<file path="src/rtl/synth_pkg.sv">
// Shared synth definitions: envelope state encoding and full-scale level,
// used by the ADSR envelope and the planned multi-voice mixer.
package synth_pkg;

    typedef enum logic [2:0] {
        IDLE    = 3'd0,
        ATTACK  = 3'd1,
        DECAY   = 3'd2,
        SUSTAIN = 3'd3,
        RELEASE = 3'd4
    } env_state_t;

    localparam int unsigned LEVEL_W_DEFAULT = 16;
    localparam logic [LEVEL_W_DEFAULT-1:0] LEVEL_MAX = '1;

endpackage

</file>
<file path="src/rtl/env_vca.sv">
// Two-stage VCA: signed sample times unsigned Q0.LEVEL_W level, arithmetic
// shift back to sample width; one result per clock, two clocks of latency.
module env_vca #(
    parameter int unsigned SAMPLE_W = 16,
    parameter int unsigned LEVEL_W  = 16
) (
    input  logic                       clk,
    input  logic                       rst,
    input  logic signed [SAMPLE_W-1:0] sample_in,
    input  logic                       sample_in_valid,
    input  logic        [LEVEL_W-1:0]  level,
    output logic signed [SAMPLE_W-1:0] sample_out,
    output logic                       sample_out_valid
);

    localparam int unsigned PW = SAMPLE_W + LEVEL_W + 1;

    logic                       s1_valid;
    logic signed [SAMPLE_W-1:0] s1_sample;
    logic        [LEVEL_W-1:0]  s1_level;
    logic signed [PW-1:0]       a_ext;
    logic signed [PW-1:0]       b_ext;
    logic signed [PW-1:0]       prod;

    always_ff @(posedge clk or posedge rst) begin
        if (rst) begin
            s1_valid  <= 1'b0;
            s1_sample <= '0;
            s1_level  <= '0;
        end else begin
            s1_valid <= sample_in_valid;
            if (sample_in_valid) begin
                s1_sample <= sample_in;
                s1_level  <= level;
            end
        end
    end

    // Level is zero-extended so the multiply stays signed without flipping its sign.
    assign a_ext = {{(LEVEL_W+1){s1_sample[SAMPLE_W-1]}}, s1_sample};
    assign b_ext = {{SAMPLE_W{1'b0}}, 1'b0, s1_level};
    assign prod  = a_ext * b_ext;

    always_ff @(posedge clk or posedge rst) begin
        if (rst) begin
            sample_out       <= '0;
            sample_out_valid <= 1'b0;
        end else begin
            sample_out_valid <= s1_valid;
            if (s1_valid) begin
                sample_out <= SAMPLE_W'(prod >>> LEVEL_W);
            end
        end
    end

endmodule

</file>
<file path="src/rtl/adsr_envelope.sv">
// ADSR amplitude envelope stepped on sample_tick, with a VCA scaling the
// incoming tone samples by the current level for the sigma-delta DAC.
module adsr_envelope
    import synth_pkg::*;
#(
    parameter int unsigned SAMPLE_W = 16,
    parameter int unsigned LEVEL_W  = 16
) (
    input  logic                       clk,
    input  logic                       rst,
    input  logic                       sample_tick,
    input  logic                       gate,
    input  logic        [LEVEL_W-1:0]  attack_rate,
    input  logic        [LEVEL_W-1:0]  decay_rate,
    input  logic        [LEVEL_W-1:0]  sustain_level,
    input  logic        [LEVEL_W-1:0]  release_rate,
    input  logic signed [SAMPLE_W-1:0] sample_in,
    input  logic                       sample_in_valid,
    output logic signed [SAMPLE_W-1:0] sample_out,
    output logic                       sample_out_valid,
    output logic        [LEVEL_W-1:0]  env_level,
    output logic        [2:0]          env_state
);

    localparam logic [LEVEL_W-1:0] LVL_MAX = '1;

    logic gate_meta;
    logic gate_s;
    logic gate_prev;
    logic rise;

    env_state_t         state;
    env_state_t         state_nxt;
    logic [LEVEL_W-1:0] level;
    logic [LEVEL_W-1:0] level_nxt;

    logic        [LEVEL_W:0] attack_sum;
    logic signed [LEVEL_W:0] decay_diff;

    always_ff @(posedge clk or posedge rst) begin
        if (rst) begin
            gate_meta <= 1'b0;
            gate_s    <= 1'b0;
        end else begin
            gate_meta <= gate;
            gate_s    <= gate_meta;
        end
    end

    always_ff @(posedge clk or posedge rst) begin
        if (rst) begin
            state     <= IDLE;
            level     <= '0;
            gate_prev <= 1'b0;
        end else if (sample_tick) begin
            state     <= state_nxt;
            level     <= level_nxt;
            gate_prev <= gate_s;
        end
    end

    assign rise       = gate_s & ~gate_prev;
    assign attack_sum = {1'b0, level} + {1'b0, attack_rate};
    assign decay_diff = $signed({1'b0, level}) - $signed({1'b0, decay_rate});

    always_comb begin
        state_nxt = state;
        level_nxt = level;
        case (state)
            IDLE: begin
                level_nxt = '0;
                if (rise) begin
                    state_nxt = ATTACK;
                end
            end
            ATTACK: begin
                if (!gate_s) begin
                    state_nxt = RELEASE;
                end else if (attack_rate == '0 || attack_sum >= {1'b0, LVL_MAX}) begin
                    level_nxt = LVL_MAX;
                    state_nxt = DECAY;
                end else begin
                    level_nxt = attack_sum[LEVEL_W-1:0];
                end
            end
            DECAY: begin
                if (!gate_s) begin
                    state_nxt = RELEASE;
                end else if (decay_rate == '0 ||
                             decay_diff <= $signed({1'b0, sustain_level})) begin
                    level_nxt = sustain_level;
                    state_nxt = SUSTAIN;
                end else begin
                    level_nxt = decay_diff[LEVEL_W-1:0];
                end
            end
            SUSTAIN: begin
                level_nxt = sustain_level;
                if (!gate_s) begin
                    state_nxt = RELEASE;
                end
            end
            RELEASE: begin
                // Retrigger resumes the attack from wherever the release has got to.
                if (rise) begin
                    state_nxt = ATTACK;
                end else if (release_rate == '0 || level <= release_rate) begin
                    level_nxt = '0;
                    state_nxt = IDLE;
                end else begin
                    level_nxt = level - release_rate;
                end
            end
            default: begin
                state_nxt = IDLE;
                level_nxt = '0;
            end
        endcase
    end

    assign env_level = level;
    assign env_state = state;

    env_vca #(
        .SAMPLE_W (SAMPLE_W),
        .LEVEL_W  (LEVEL_W)
    ) u_vca (
        .clk              (clk),
        .rst              (rst),
        .sample_in        (sample_in),
        .sample_in_valid  (sample_in_valid),
        .level            (level),
        .sample_out       (sample_out),
        .sample_out_valid (sample_out_valid)
    );

endmodule
</file>
<file path="config.mk">
export PLATFORM = asap7
export DESIGN_NAME = adsr_envelope
export DESIGN_NICKNAME = d
export VERILOG_FILES = /design/src/rtl/synth_pkg.sv /design/src/rtl/env_vca.sv /design/src/rtl/adsr_envelope.sv
export SDC_FILE = /design/constraint.sdc
export NUM_CORES = 1
export LEC_CHECK = 0
export BUFFER_PORTS_ARGS = -buffer_cell BUFx2_ASAP7_75t_R
export CORE_ASPECT_RATIO = 1.4
export CORE_UTILIZATION = 50
export CORNER = BC
export DETAILED_ROUTE_END_ITERATION = 8
export HOLD_SLACK_MARGIN = 15.0
export MAX_ROUTING_LAYER = M5
export PLACE_DENSITY = 0.7
export SETUP_SLACK_MARGIN = 15.0
export SLEW_MARGIN = 20
export SYNTH_ARGS = -nofsm -noshare
export SYNTH_HDL_FRONTEND = slang
export SYNTH_HIERARCHICAL = 1
export SYNTH_MINIMUM_KEEP_SIZE = 0
export SYNTH_SLANG_ARGS = --single-unit
</file>
<file path="constraint.sdc">
# times in ps, capacitances in fF
create_clock -name clk -period 1275 [get_ports clk]
set_input_delay 191.25 -clock clk [delete_from_list [all_inputs] [get_ports clk]]
set_output_delay 191.25 -clock clk [all_outputs]
set_load 1 [all_outputs]
</file>
==> reports/results.ini, run 1 <==
[outcome]
outcome=finished clean

[critical_path]
setup.worst_path.class=reg -> reg
worst_setup_path_start_kind=flop
setup.worst_path.end_class=flop
cp.arrival_ps=756
worst_path_max_fanout=20
reg2reg_setup_slack_ps=556
worst_ep_required_time_ps=1312

[synthesis]
netlist_top_cells_count=INVx1 (404), NOR2x1 (263), FAx1 (189)
post_synth.cell_area_avg_um2=0.1139
synth.most_common_cell=INVx1
synth_async_sr_flop_share_pct=100.0
yosys-top-cells-area=FAx1 (16%), DFFASRHQNx1 (11%), NOR2x1 (9.6%)
ys_seq_elements=72
ys.flop_type=DFFASRHQNx1
yosysTopAreaCellShare_pct=16.16
synth.yosys.warnings=33
count_of_distinct_cell_types_in_the_synthesized_netlist=47
synth-seq-area-share_pct=11.43
synthDominantAreaCellType=FAx1
netlist_area_um2=238.7
post_synth_inst_count=2096

[detailed_routing]
dr.first_iter.drc_count=403
detail_route.wirelength.m2_um=1613
drtAntennaViolNets=0
routed_wl_m3_um=3048
wl_m4_um=432
routed-via-count=17015
avgRoutedWirePerCell_um=2.229
avgViaCountPerCell=7.158
drt_wl_total_um=5299
dr.pass1.iters=4
highest_layer=M5
drc=0

[timing]
fin_crit_ps=718.9
timing.setup.tns_ps=0
worst_slew_margin_rel_pct=29.34
tightestPinTransition_ps=226.1
fin_skew_ps=3.185
max_freq_mhz=1391
grt_setup_unrepaired=no
timing_hold_violations_final=0
final_min_period_over_clock_period_pct=56.38
setup_violations=0
timing_max_transition_violations_final=0

[floorplan]
core.rowCount=95
chipHeight_um=27.85
boundaryPins=121
floorplan.die_area_um2=570.0
start_util_pct=50.54
die_x_um=20.47
core_um2=472.3

[grt]
grt_usage_pct=15.04
maximum_number_of_pins_on_one_net_before_global_route_repair=57
globalRouteOverflowTotal=0
first_global_vias=16854
global_route_wire_length_before_repair_um=8391

[placed_design]
place_hpwl_um=4520
post-place-cells=2361
port-buffer-count=120
gpl.final_weighted_congestion=0.7336

[layout]
n_antenna_cell=0
flow.area_growth_from_synthesis_pct=4.441
finish.cell_count_without_fillers=2377
fin_nets=2456
share_of_layout_cells_above_drive_strength_1_pct=33.06

[clocking]
clk_pin_slew_worst_paths_ps=15
post-cts-setup-buffers=0
worst_skew_pair.late_latency_ps=43
number_of_instances_resized_during_post_cts_repair=0
cts_root_buf=BUFx8
cts_htree_levels=3
cts_made_buffers=9
cts_sinks=72
cts_tree=built
ctsHoldBuffers=0
clock_tree.buffer_depth=2

[worst_hold_path]
worst_min_delay_path_category=reg -> reg

[job]
max_cap_viol_count=0

per-stage QoR:
| step | setup slack, ps | hold slack (ps) | utilization, % | cell area (um^2) |
|---|---|---|---|---|
| 2_1_floorplan | 623.4 | 30.83 | - | 241.8 |
| 3_3_place_gp | 575.0 | 31.01 | 52.30 | 247.0 |
| 3_5_place_dp | 560.1 | 31.28 | 52.30 | 247.0 |
| 4_1_cts | 557.9 | 31.42 | 52.78 | 249.3 |
| 5_1_grt | 532.3 | 32.02 | 52.78 | 249.3 |
| 6_report | 556.1 | 31.09 | 52.78 | 249.3 |
final timing paths:
| path | startpoint | to | cells after the start |
|---|---|---|---|
| worst max-delay path | u_vca/s1_level[13]$_DFFE_PP0P_ | u_vca/sample_out[14]$_DFFE_PP0P_ | 21 |
| worst min-delay path | gate_meta$_DFF_PP0_ | gate_s$_DFF_PP0_ | 1 |
| worst max register to register | u_vca/s1_level[13]$_DFFE_PP0P_ | u_vca/sample_out[14]$_DFFE_PP0P_ | 21 |
| worst min register to register | gate_meta$_DFF_PP0_ | gate_s$_DFF_PP0_ | 1 |
| max in group asynchronous | rst | u_vca/s1_valid$_DFF_PP0_ | 3 |
| min in group asynchronous | rst | u_vca/s1_sample[0]$_DFFE_PP0P_ | 3 |
per-layer routing:
| layer | global-route usage (%) | vias to the layer above |
|---|---|---|
| M7 | - | - |
| M6 | - | 0 |
| M5 | 3.199 | 0 |
| M4 | 2.608 | 100 |
| M3 | 27.66 | 825 |
| M2 | 21.89 | 9747 |
| M1 | - | 6343 |
area by class of cell:
class	instances	area [um^2]
Fill cell	2574	223.0
Clock buffer	11	1.823
Timing Repair Buffer	125	9.185
Tap cell	190	5.540
Inverter	405	17.74
Clock inverter	5	0.4666
Multi-Input combinational cell	1497	184.1
Sequential cell	72	27.29
Tie cell	72	3.149
cells in the final DEF (no fill, tap or decap), types with 6 or more instances in the layout:
| cell | synthesis | routed |
|---|---|---|
| OR5x1 | 11 | 11 |
| XNOR2x2 | 122 | 122 |
| FAx1 | 189 | 189 |
| OAI22x1 | 6 | 6 |
| OR2x2 | 74 | 74 |
| AOI22x1 | 8 | 8 |
| OA31x2 | 6 | 6 |
| BUFx2 | 103 | 121 |
| AO211x2 | 8 | 8 |
| AND4x1 | 15 | 15 |
| AO22x1 | 13 | 13 |
| OA211x2 | 42 | 42 |
| NAND3x1 | 6 | 6 |
| BUFx8 | 0 | 10 |
| AND2x2 | 76 | 76 |
| OAI21x1 | 18 | 18 |
| OR3x1 | 47 | 47 |
| AO32x1 | 6 | 6 |
| MAJx2 | 53 | 53 |
| OA22x2 | 9 | 9 |
| XOR2x2 | 67 | 67 |
| DFFASRHQNx1 | 72 | 72 |
| AOI211x1 | 10 | 10 |
| INVx1 | 404 | 403 |
| AOI21x1 | 18 | 18 |
| TIEHIx1 | 2 | 72 |
| OA222x2 | 6 | 6 |
| AO21x1 | 82 | 82 |
| OA21x2 | 106 | 106 |
| XNOR2x1 | 11 | 11 |
| NAND2x1 | 111 | 111 |
| AO221x1 | 23 | 23 |
| NOR2x1 | 263 | 263 |
| AND3x1 | 31 | 31 |
| OR4x1 | 37 | 37 |
cells by family after synthesis:
family | count (synthesis) | synth area share [%]
AO/OA/AOI/OAI | 374 | 18.77
XOR/XNOR | 200 | 13.51
adder cells (fa/ha/maj) | 242 | 19.08
buffers and inverters | 525 | 11.40
flip-flops | 72 | 11.43
other | 2 | 0.03665
AND/OR/NAND/NOR | 681 | 25.77
state kept, by name (all words and copies together), names as in the netlist:
signal	count
u_vca/sample_out	16
env_level	16
u_vca/s1_level	16
gate_prev	1
u_vca/s1_valid	1
u_vca/sample_out_valid	1
u_vca/s1_sample	16
env_state	3
gate_s	1
gate_meta	1
worst max-delay path: stages, from the launching register on:
cell and delay, ps:
DFFASRHQNx1 102, NOR2x1 35, FAx1 47, INVx1 15, FAx1 48, FAx1 55
FAx1 36, INVx1 16, FAx1 30, INVx1 14, FAx1 63, XNOR2x2 33
AOI21x1 12, INVx1 7, OA222x2 23, AO21x1 22, AND3x1 15, OA211x2 27
OR2x2 22, OA31x2 27, OA211x2 24, AO221x2 25
Power of run 1 is left out: the tool's default activity adds up to more than one toggle a clock period on the data nets, which glitch-free logic cannot reach.
==> inputs of run 2 (changes only) <==
- ABC_AREA: default -> 1
- PLACE_DENSITY: 0.7 -> 0.72
- clock period: 1275 -> 580 ps (I/O delays scaled with it)
==> run 2 against run 1 <==
Sequential share of layout area decreased by 1.2 points. Worst hold slack improved by 0.70 ps. Synthesized cell count increased by 12%. Non-clock buffer count increased by 136. Critical path depth increased by 4. Area after synthesis increased by 5.9%.
==> reports/results.ini, run 2 <==
[outcome]
outcome=finished clean

[synthesis]
synth-seq-area-share_pct=10.80
ys_seq_elements=72
post_synth_inst_count=2339
count_of_distinct_cell_types_in_the_synthesized_netlist=46
synth_async_sr_flop_share_pct=100.0
synth.yosys.warnings=33
netlist_area_um2=252.8
post_synth.cell_area_avg_um2=0.1081
yosysTopAreaCellShare_pct=15.26
ys.flop_type=DFFASRHQNx1
synthDominantAreaCellType=FAx1
synth.most_common_cell=INVx1
netlist_top_cells_count=INVx1 (528), NOR2x1 (417), FAx1 (189)
yosys-top-cells-area=FAx1 (15%), NOR2x1 (14%), DFFASRHQNx1 (11%)

[floorplan]
floorplan.die_area_um2=600.8
start_util_pct=50.40
chipHeight_um=28.60
core_um2=501.5
die_x_um=21.00
boundaryPins=121
core.rowCount=98

[detailed_routing]
drtAntennaViolNets=0
avgRoutedWirePerCell_um=2.030
dr.pass1.iters=4
drt_wl_total_um=5632
routed-via-count=18212
drc=0
dr.first_iter.drc_count=333
avgViaCountPerCell=6.565

[placed_design]
port-buffer-count=120
place_hpwl_um=4919
gpl.final_weighted_congestion=0.7007
post-place-cells=2680
placed_area_um2=267.1

[timing]
grt_setup_unrepaired=yes
timing_hold_violations_final=0
tightestPinTransition_ps=241.9
worst_slew_margin_rel_pct=24.41
fin_crit_ps=563.8
final_min_period_over_clock_period_pct=97.20
fin_skew_ps=2.981
setup_violations=0
max_freq_mhz=1774
timing_max_transition_violations_final=0

[critical_path]
worst_setup_path_start_kind=flop
setup.worst_path.class=reg -> reg
setup.worst_path.end_class=flop
worst_path_max_fanout=5
worst_ep_required_time_ps=609
cp.arrival_ps=592

[layout]
share_of_layout_cells_above_drive_strength_1_pct=26.69
post-route-cell-area_um2=278.9
finish.cell_count_without_fillers=2774
fillCellCount=2639
flow.area_growth_from_synthesis_pct=10.34
layout_commonest_cell=INVx1
n_antenna_cell=0
layout_common_cells=INVx1 (523), NOR2x1 (399), FAx1 (189), AOI21x1 (144), NAND2x1 (140)
fin_nets=2847

[clocking]
clock_tree.buffer_depth=2
cts_sinks=72
cts_made_buffers=9
ctsHoldBuffers=0
cts_htree_levels=3
cts_root_buf=BUFx8
worst_skew_pair.late_latency_ps=44
cts_tree=built
clk_pin_slew_worst_paths_ps=15

[grt]
first_global_vias=18130
global_route_wire_length_before_repair_um=8875
maximum_number_of_pins_on_one_net_before_global_route_repair=53
grt_usage_pct=15.06
globalRouteOverflowTotal=0

[job]
max_cap_viol_count=0

[worst_hold_path]
worst_min_delay_path_category=reg -> reg

run 2: cell count changes after synthesis, moves of 75 or more:
cell / delta
NOR2x1: +154
AOI21x1: +126
INVx1: +124
OAI21x1: +90
OA21x2: -87
XNOR2x2: -75
run 2: stage by stage:
| step | hold WS (ps) | setup TNS [ps] | setup slack [ps] | utilization, % |
|---|---|---|---|---|
| after floorplan | 30.83 | 0 | 16.61 | - |
| after global placement | 31.46 | 0 | 6.720 | 53.26 |
| after detailed placement | 31.98 | 0 | 1.298 | 53.26 |
| after CTS | 31.71 | 0 | 15.61 | 54.16 |
| after global routing | 32.48 | -2.087 | -1.053 | 55.62 |
| final | 31.78 | 0 | 16.24 | 55.62 |
run 2: metal layers:
layer / wire length, um / global-route usage, % / part of all wire [%] / up-vias
M1: - / - / - / 6969
M4: 380 / 1.166 / 6.7 / 114
M3: 3465 / 29.55 / 62 / 857
M5: 182 / 2.865 / 3.2 / 0
M2: 1605 / 21.24 / 28 / 10272
M6: 0 / - / 0 / 0
M7: 0 / - / 0 / -
run 2: area by class of cell:
| class | instances | area (um^2) | share of cell area, % |
|---|---|---|---|
| sequential | 72 | 27.29 | 9.785 |
| timing repair buffer | 261 | 23.04 | 8.259 |
| clock buffer | 10 | 1.648 | 0.5907 |
| inverter | 537 | 23.85 | 8.552 |
| tap | 196 | 5.715 | 2.049 |
| multi-input combinational | 1620 | 193.2 | 69.26 |
| tie | 72 | 3.149 | 1.129 |
| clock inverter | 6 | 1.050 | 0.3764 |
run 2: worst paths after layout:
kind                                                    start                              end  slack [ps]  cells past startpoint
min in group asynchronous                                 rst  u_vca/s1_sample[14]$_DFFE_PP0P_          41                      2
max in group asynchronous                                 rst  u_vca/s1_sample[15]$_DFFE_PP0P_         461                      3
worst max register to register  u_vca/s1_level[8]$_DFFE_PP0P_  u_vca/sample_out[8]$_DFFE_PP0P_          16                     25
worst min-delay path                      gate_meta$_DFF_PP0_                 gate_s$_DFF_PP0_          32                      1
worst max-delay path            u_vca/s1_level[8]$_DFFE_PP0P_  u_vca/sample_out[8]$_DFFE_PP0P_          16                     25
worst min register to register            gate_meta$_DFF_PP0_                 gate_s$_DFF_PP0_          32                      1
run 2: logic make-up (layout without fill, tap and decap cells):
family | count (synthesis) | count (layout) | synth area share [%]
other | 2 | 72 | 0.03461
AOI/OAI and AO/OA | 417 | 417 | 18.03
xor gates and xnor gates | 182 | 182 | 11.59
and+or+nand+nor | 822 | 822 | 30.55
adders and majority gates | 199 | 199 | 15.78
buffers and inverters | 645 | 814 | 13.23
DFF | 72 | 72 | 10.80
run 2: timing repair:
action                                  CTS  global route
pin swaps                                 9           103
endpoints found under the setup margin   13            14
setup buffers                            19            59
gates resized for setup                   0            42
run 2: critical path, stage by stage (launching register included):
cell	delay, ps
DFFASRHQNx1	48
BUFx6f	19
BUFx12f	14
BUFx6f	13
NOR2x2	7
FAx1	18
INVx1	14
FAx1	50
FAx1	53
FAx1	38
INVx1	15
FAx1	32
INVx1	14
FAx1	46
AND2x2	27
NOR2x1	9
AND2x2	18
INVx2	5
NOR2x1	9
NOR2x1	11
INVx1	9
OAI21x1	11
AOI21x1	15
NOR2x1	15
XOR2x1	20
OAI21x1	9
Power of run 2 is left out for the same reason.
==> inputs of run 3 (changes only) <==
- PLACE_DENSITY: 0.72 -> 0.73
- SYNTH_HIERARCHICAL: 1 -> default
- SYNTH_MINIMUM_KEEP_SIZE: 0 -> default
==> run 3 against run 2 <==
First-iteration DRC count increased by 3.9%. Via count decreased by 10%. Synthesized cell count fell by 10%. Fmax rose by 1.3%. Global-route usage fell by 0.69 points. Sequential share of layout area increased by 0.95 points. Flip-flop and latch count did not move. Setup slack better by 7.2 ps. Routed wire length is 13% lower. Die area decreased by 9.3%. Utilization rose by 0.69 points.
==> reports/results.ini, run 3 <==
[worst_hold_path]
min_to=gate_s$_DFF_PP0_
hold_path_depth=1
worst_min_delay_path_category=reg -> reg
timing.hold.worst.start=gate_meta$_DFF_PP0_

[synthesis]
yosys-top-cells-area=FAx1 (17%), NOR2x1 (16%), DFFASRHQNx1 (12%)
synth-seq-area-share_pct=12.01
netlist_top_cells_count=INVx1 (494), NOR2x1 (416), FAx1 (194)
synth.most_common_cell=INVx1
yosysTopAreaCellShare_pct=17.43
ys.flop_type=DFFASRHQNx1
synthDominantAreaCellType=FAx1
post_synth.cell_area_avg_um2=0.1085
synth.yosys.warnings=1
netlist_area_um2=227.2
post_synth_inst_count=2094
ys_seq_elements=72
count_of_distinct_cell_types_in_the_synthesized_netlist=40
synth_async_sr_flop_share_pct=100.0

[layout]
post-route-cell-area_um2=254.2
fillCellCount=2370
layout_common_cells=INVx1 (491), NOR2x1 (412), FAx1 (194), XOR2x2 (142), BUFx2 (122)
n_antenna_cell=0
finish.cell_count_without_fillers=2534
flow.area_growth_from_synthesis_pct=11.91
layout_commonest_cell=INVx1
fin_nets=2622
share_of_layout_cells_above_drive_strength_1_pct=26.92

[job]
max_cap_viol_count=0

[floorplan]
core_um2=451.5
boundaryPins=121
chipHeight_um=27.22
floorplan.die_area_um2=544.8
start_util_pct=50.31
die_x_um=20.02
core.rowCount=93

[timing]
timing_max_transition_violations_final=0
fin_crit_ps=556.6
fin_skew_ps=2.618
timing_hold_violations_final=0
tightestPinTransition_ps=152.4
final_critical_path_setup_slack_ps=23.44
worst_slew_margin_rel_pct=52.38
max_freq_mhz=1797
timing.setup.tns_ps=0
final_min_period_over_clock_period_pct=95.96
grt_setup_unrepaired=yes
setup_violations=0

[placed_design]
place_hpwl_um=4280
pre_cts_slack_ps=7.221
port-buffer-count=120
post-place-cells=2433
gpl.final_weighted_congestion=0.7079
placed_area_um2=243.2

[grt]
maximum_number_of_pins_on_one_net_before_global_route_repair=43
global_route_wire_length_before_repair_um=7736
globalRouteOverflowTotal=0
grt_usage_pct=14.37
first_global_vias=16156

[critical_path]
setup.worst_path.end_class=flop
cp.arrival_ps=585
max_stage_delay_ps=57
worst_setup_path_start_kind=flop
crit-reg2reg-launch=u_vca.s1_level[12]$_DFFE_PP0P_
cell_depth_of_the_worst_setup_path=21
timing.rr.end=u_vca.sample_out[15]$_DFFE_PP0P_
cpMaxStageDelayCell=FAx1
total_buffers_and_inverters_traversed_by_the_critical_path=5
worst-r2r-cell-count=21
worstPathCellList=BUFx3, NOR2x1, FAx1, INVx1, FAx1, FAx1, FAx1, INVx1, FAx1, INVx1, FAx1, XNOR2x2, AND2x4, AO221x1, INVx1, OAI21x1, AOI21x1, OAI21x1, AO21x1, OR2x2, AOI21x1
setup.worst_path.class=reg -> reg
timing.critical_path.max_delay_family=adder cells
worst_path_max_fanout=4
reg2reg_setup_slack_ps=23
worst_ep_required_time_ps=608
critical_path.most_common_cell=FAx1

[detailed_routing]
routed-via-count=16384
avgViaCountPerCell=6.466
drt_wl_total_um=4873
drtAntennaViolNets=0
dr.first_iter.drc_count=346
drc=0
avgRoutedWirePerCell_um=1.923
dr.pass1.iters=4

[clocking]
clock_tree.buffer_depth=2
clk_pin_slew_worst_paths_ps=13
cts_tree=built
cts_root_buf=BUFx8
cts_made_buffers=9
worst_skew_pair.late_latency_ps=43
cts_sinks=72
cts_htree_levels=3

[outcome]
outcome=finished clean

==> run 3: cell count changes after synthesis, sizes merged, moves of 9 or more <==
cell   previous run  this run
NOR3             38         6
OA21             19        10
NAND2           148        93
AOI21           144       113
AND2            139       115
AO221             6        18
AO21            119       101
XNOR2            47        33
INV             537       500
OAI21           108        68
XOR2            135       144
==> run 3: cell families (layout without fill, tap and decap cells) <==
family	after synthesis	count (layout)	synth area share, %
xor+xnor	177	177	12.51
simple gates	702	702	27.83
buf+inv	601	784	13.09
flops	72	72	12.01
other cells	1	72	0.01925
fa+ha+maj	208	208	18.24
compound gates	333	333	16.30
==> run 3: worst max path at each step <==
| stage | start | endpoint | slack [ps] |
|---|---|---|---|
| finish | u_vca.s1_level[12]$_DFFE_PP0P_ | u_vca.sample_out[15]$_DFFE_PP0P_ | 23 |
| global route | u_vca.s1_sample[3]$_DFFE_PP0P_ | u_vca.sample_out[9]$_DFFE_PP0P_ | -4 |
| CTS | u_vca.s1_level[3]$_DFFE_PP0P_ | u_vca.sample_out[15]$_DFFE_PP0P_ | 16 |
| detailed placement | u_vca.s1_level[7]$_DFFE_PP0P_ | u_vca.sample_out[10]$_DFFE_PP0P_ | 7 |
| global placement | u_vca.s1_level[7]$_DFFE_PP0P_ | u_vca.sample_out[14]$_DFFE_PP0P_ | 13 |
| floorplan | u_vca.s1_sample[3]$_DFFE_PP0P_ | u_vca.sample_out[15]$_DFFE_PP0P_ | 17 |
==> run 3: per-stage QoR <==
step | utilization (%) | hold slack, ps
after floorplan | - | 30.83
after global placement | 53.86 | 31.05
after detailed placement | 53.86 | 31.28
after CTS | 54.54 | 31.51
after global routing | 56.31 | 31.78
final | 56.31 | 31.33
==> run 3: final cells by class <==
type                    instances  area (um^2)  area share, %
clock buffers                  13        2.231         0.8774
clock inverters                 3       0.2770         0.1090
inverters                     500        22.00          8.654
multi-input cells            1420        170.4          67.03
flip-flops and latches         72        27.29          10.74
well taps                     186        5.424          2.133
tie cells                      72        3.149          1.239
repair buffers                268        23.46          9.227
==> run 3: routing by layer <==
layer  part of all wire (%)  routed length [um]  global-route usage (%)  vias up
M7                        0                   0                       -        -
M6                        0                   0                       -        0
M5                      3.2                 157                   2.452        0
M4                      7.2                 349                   1.725       94
M3                       61                2949                   28.21      810
M2                       29                1416                   20.08     9260
M1                        -                   -                       -     6220
==> run 3: what timing repair did <==
item | CTS | global route
setup buffers | 5 | 79
gates resized for setup | 1 | 14
gates cloned | 0 | 1
hold buffers | 0 | 0
endpoints found under the hold margin | 0 | 0
pin swaps | 6 | 48
setup endpoints to repair | 8 | 12
Power of run 3 is left out for the same reason.
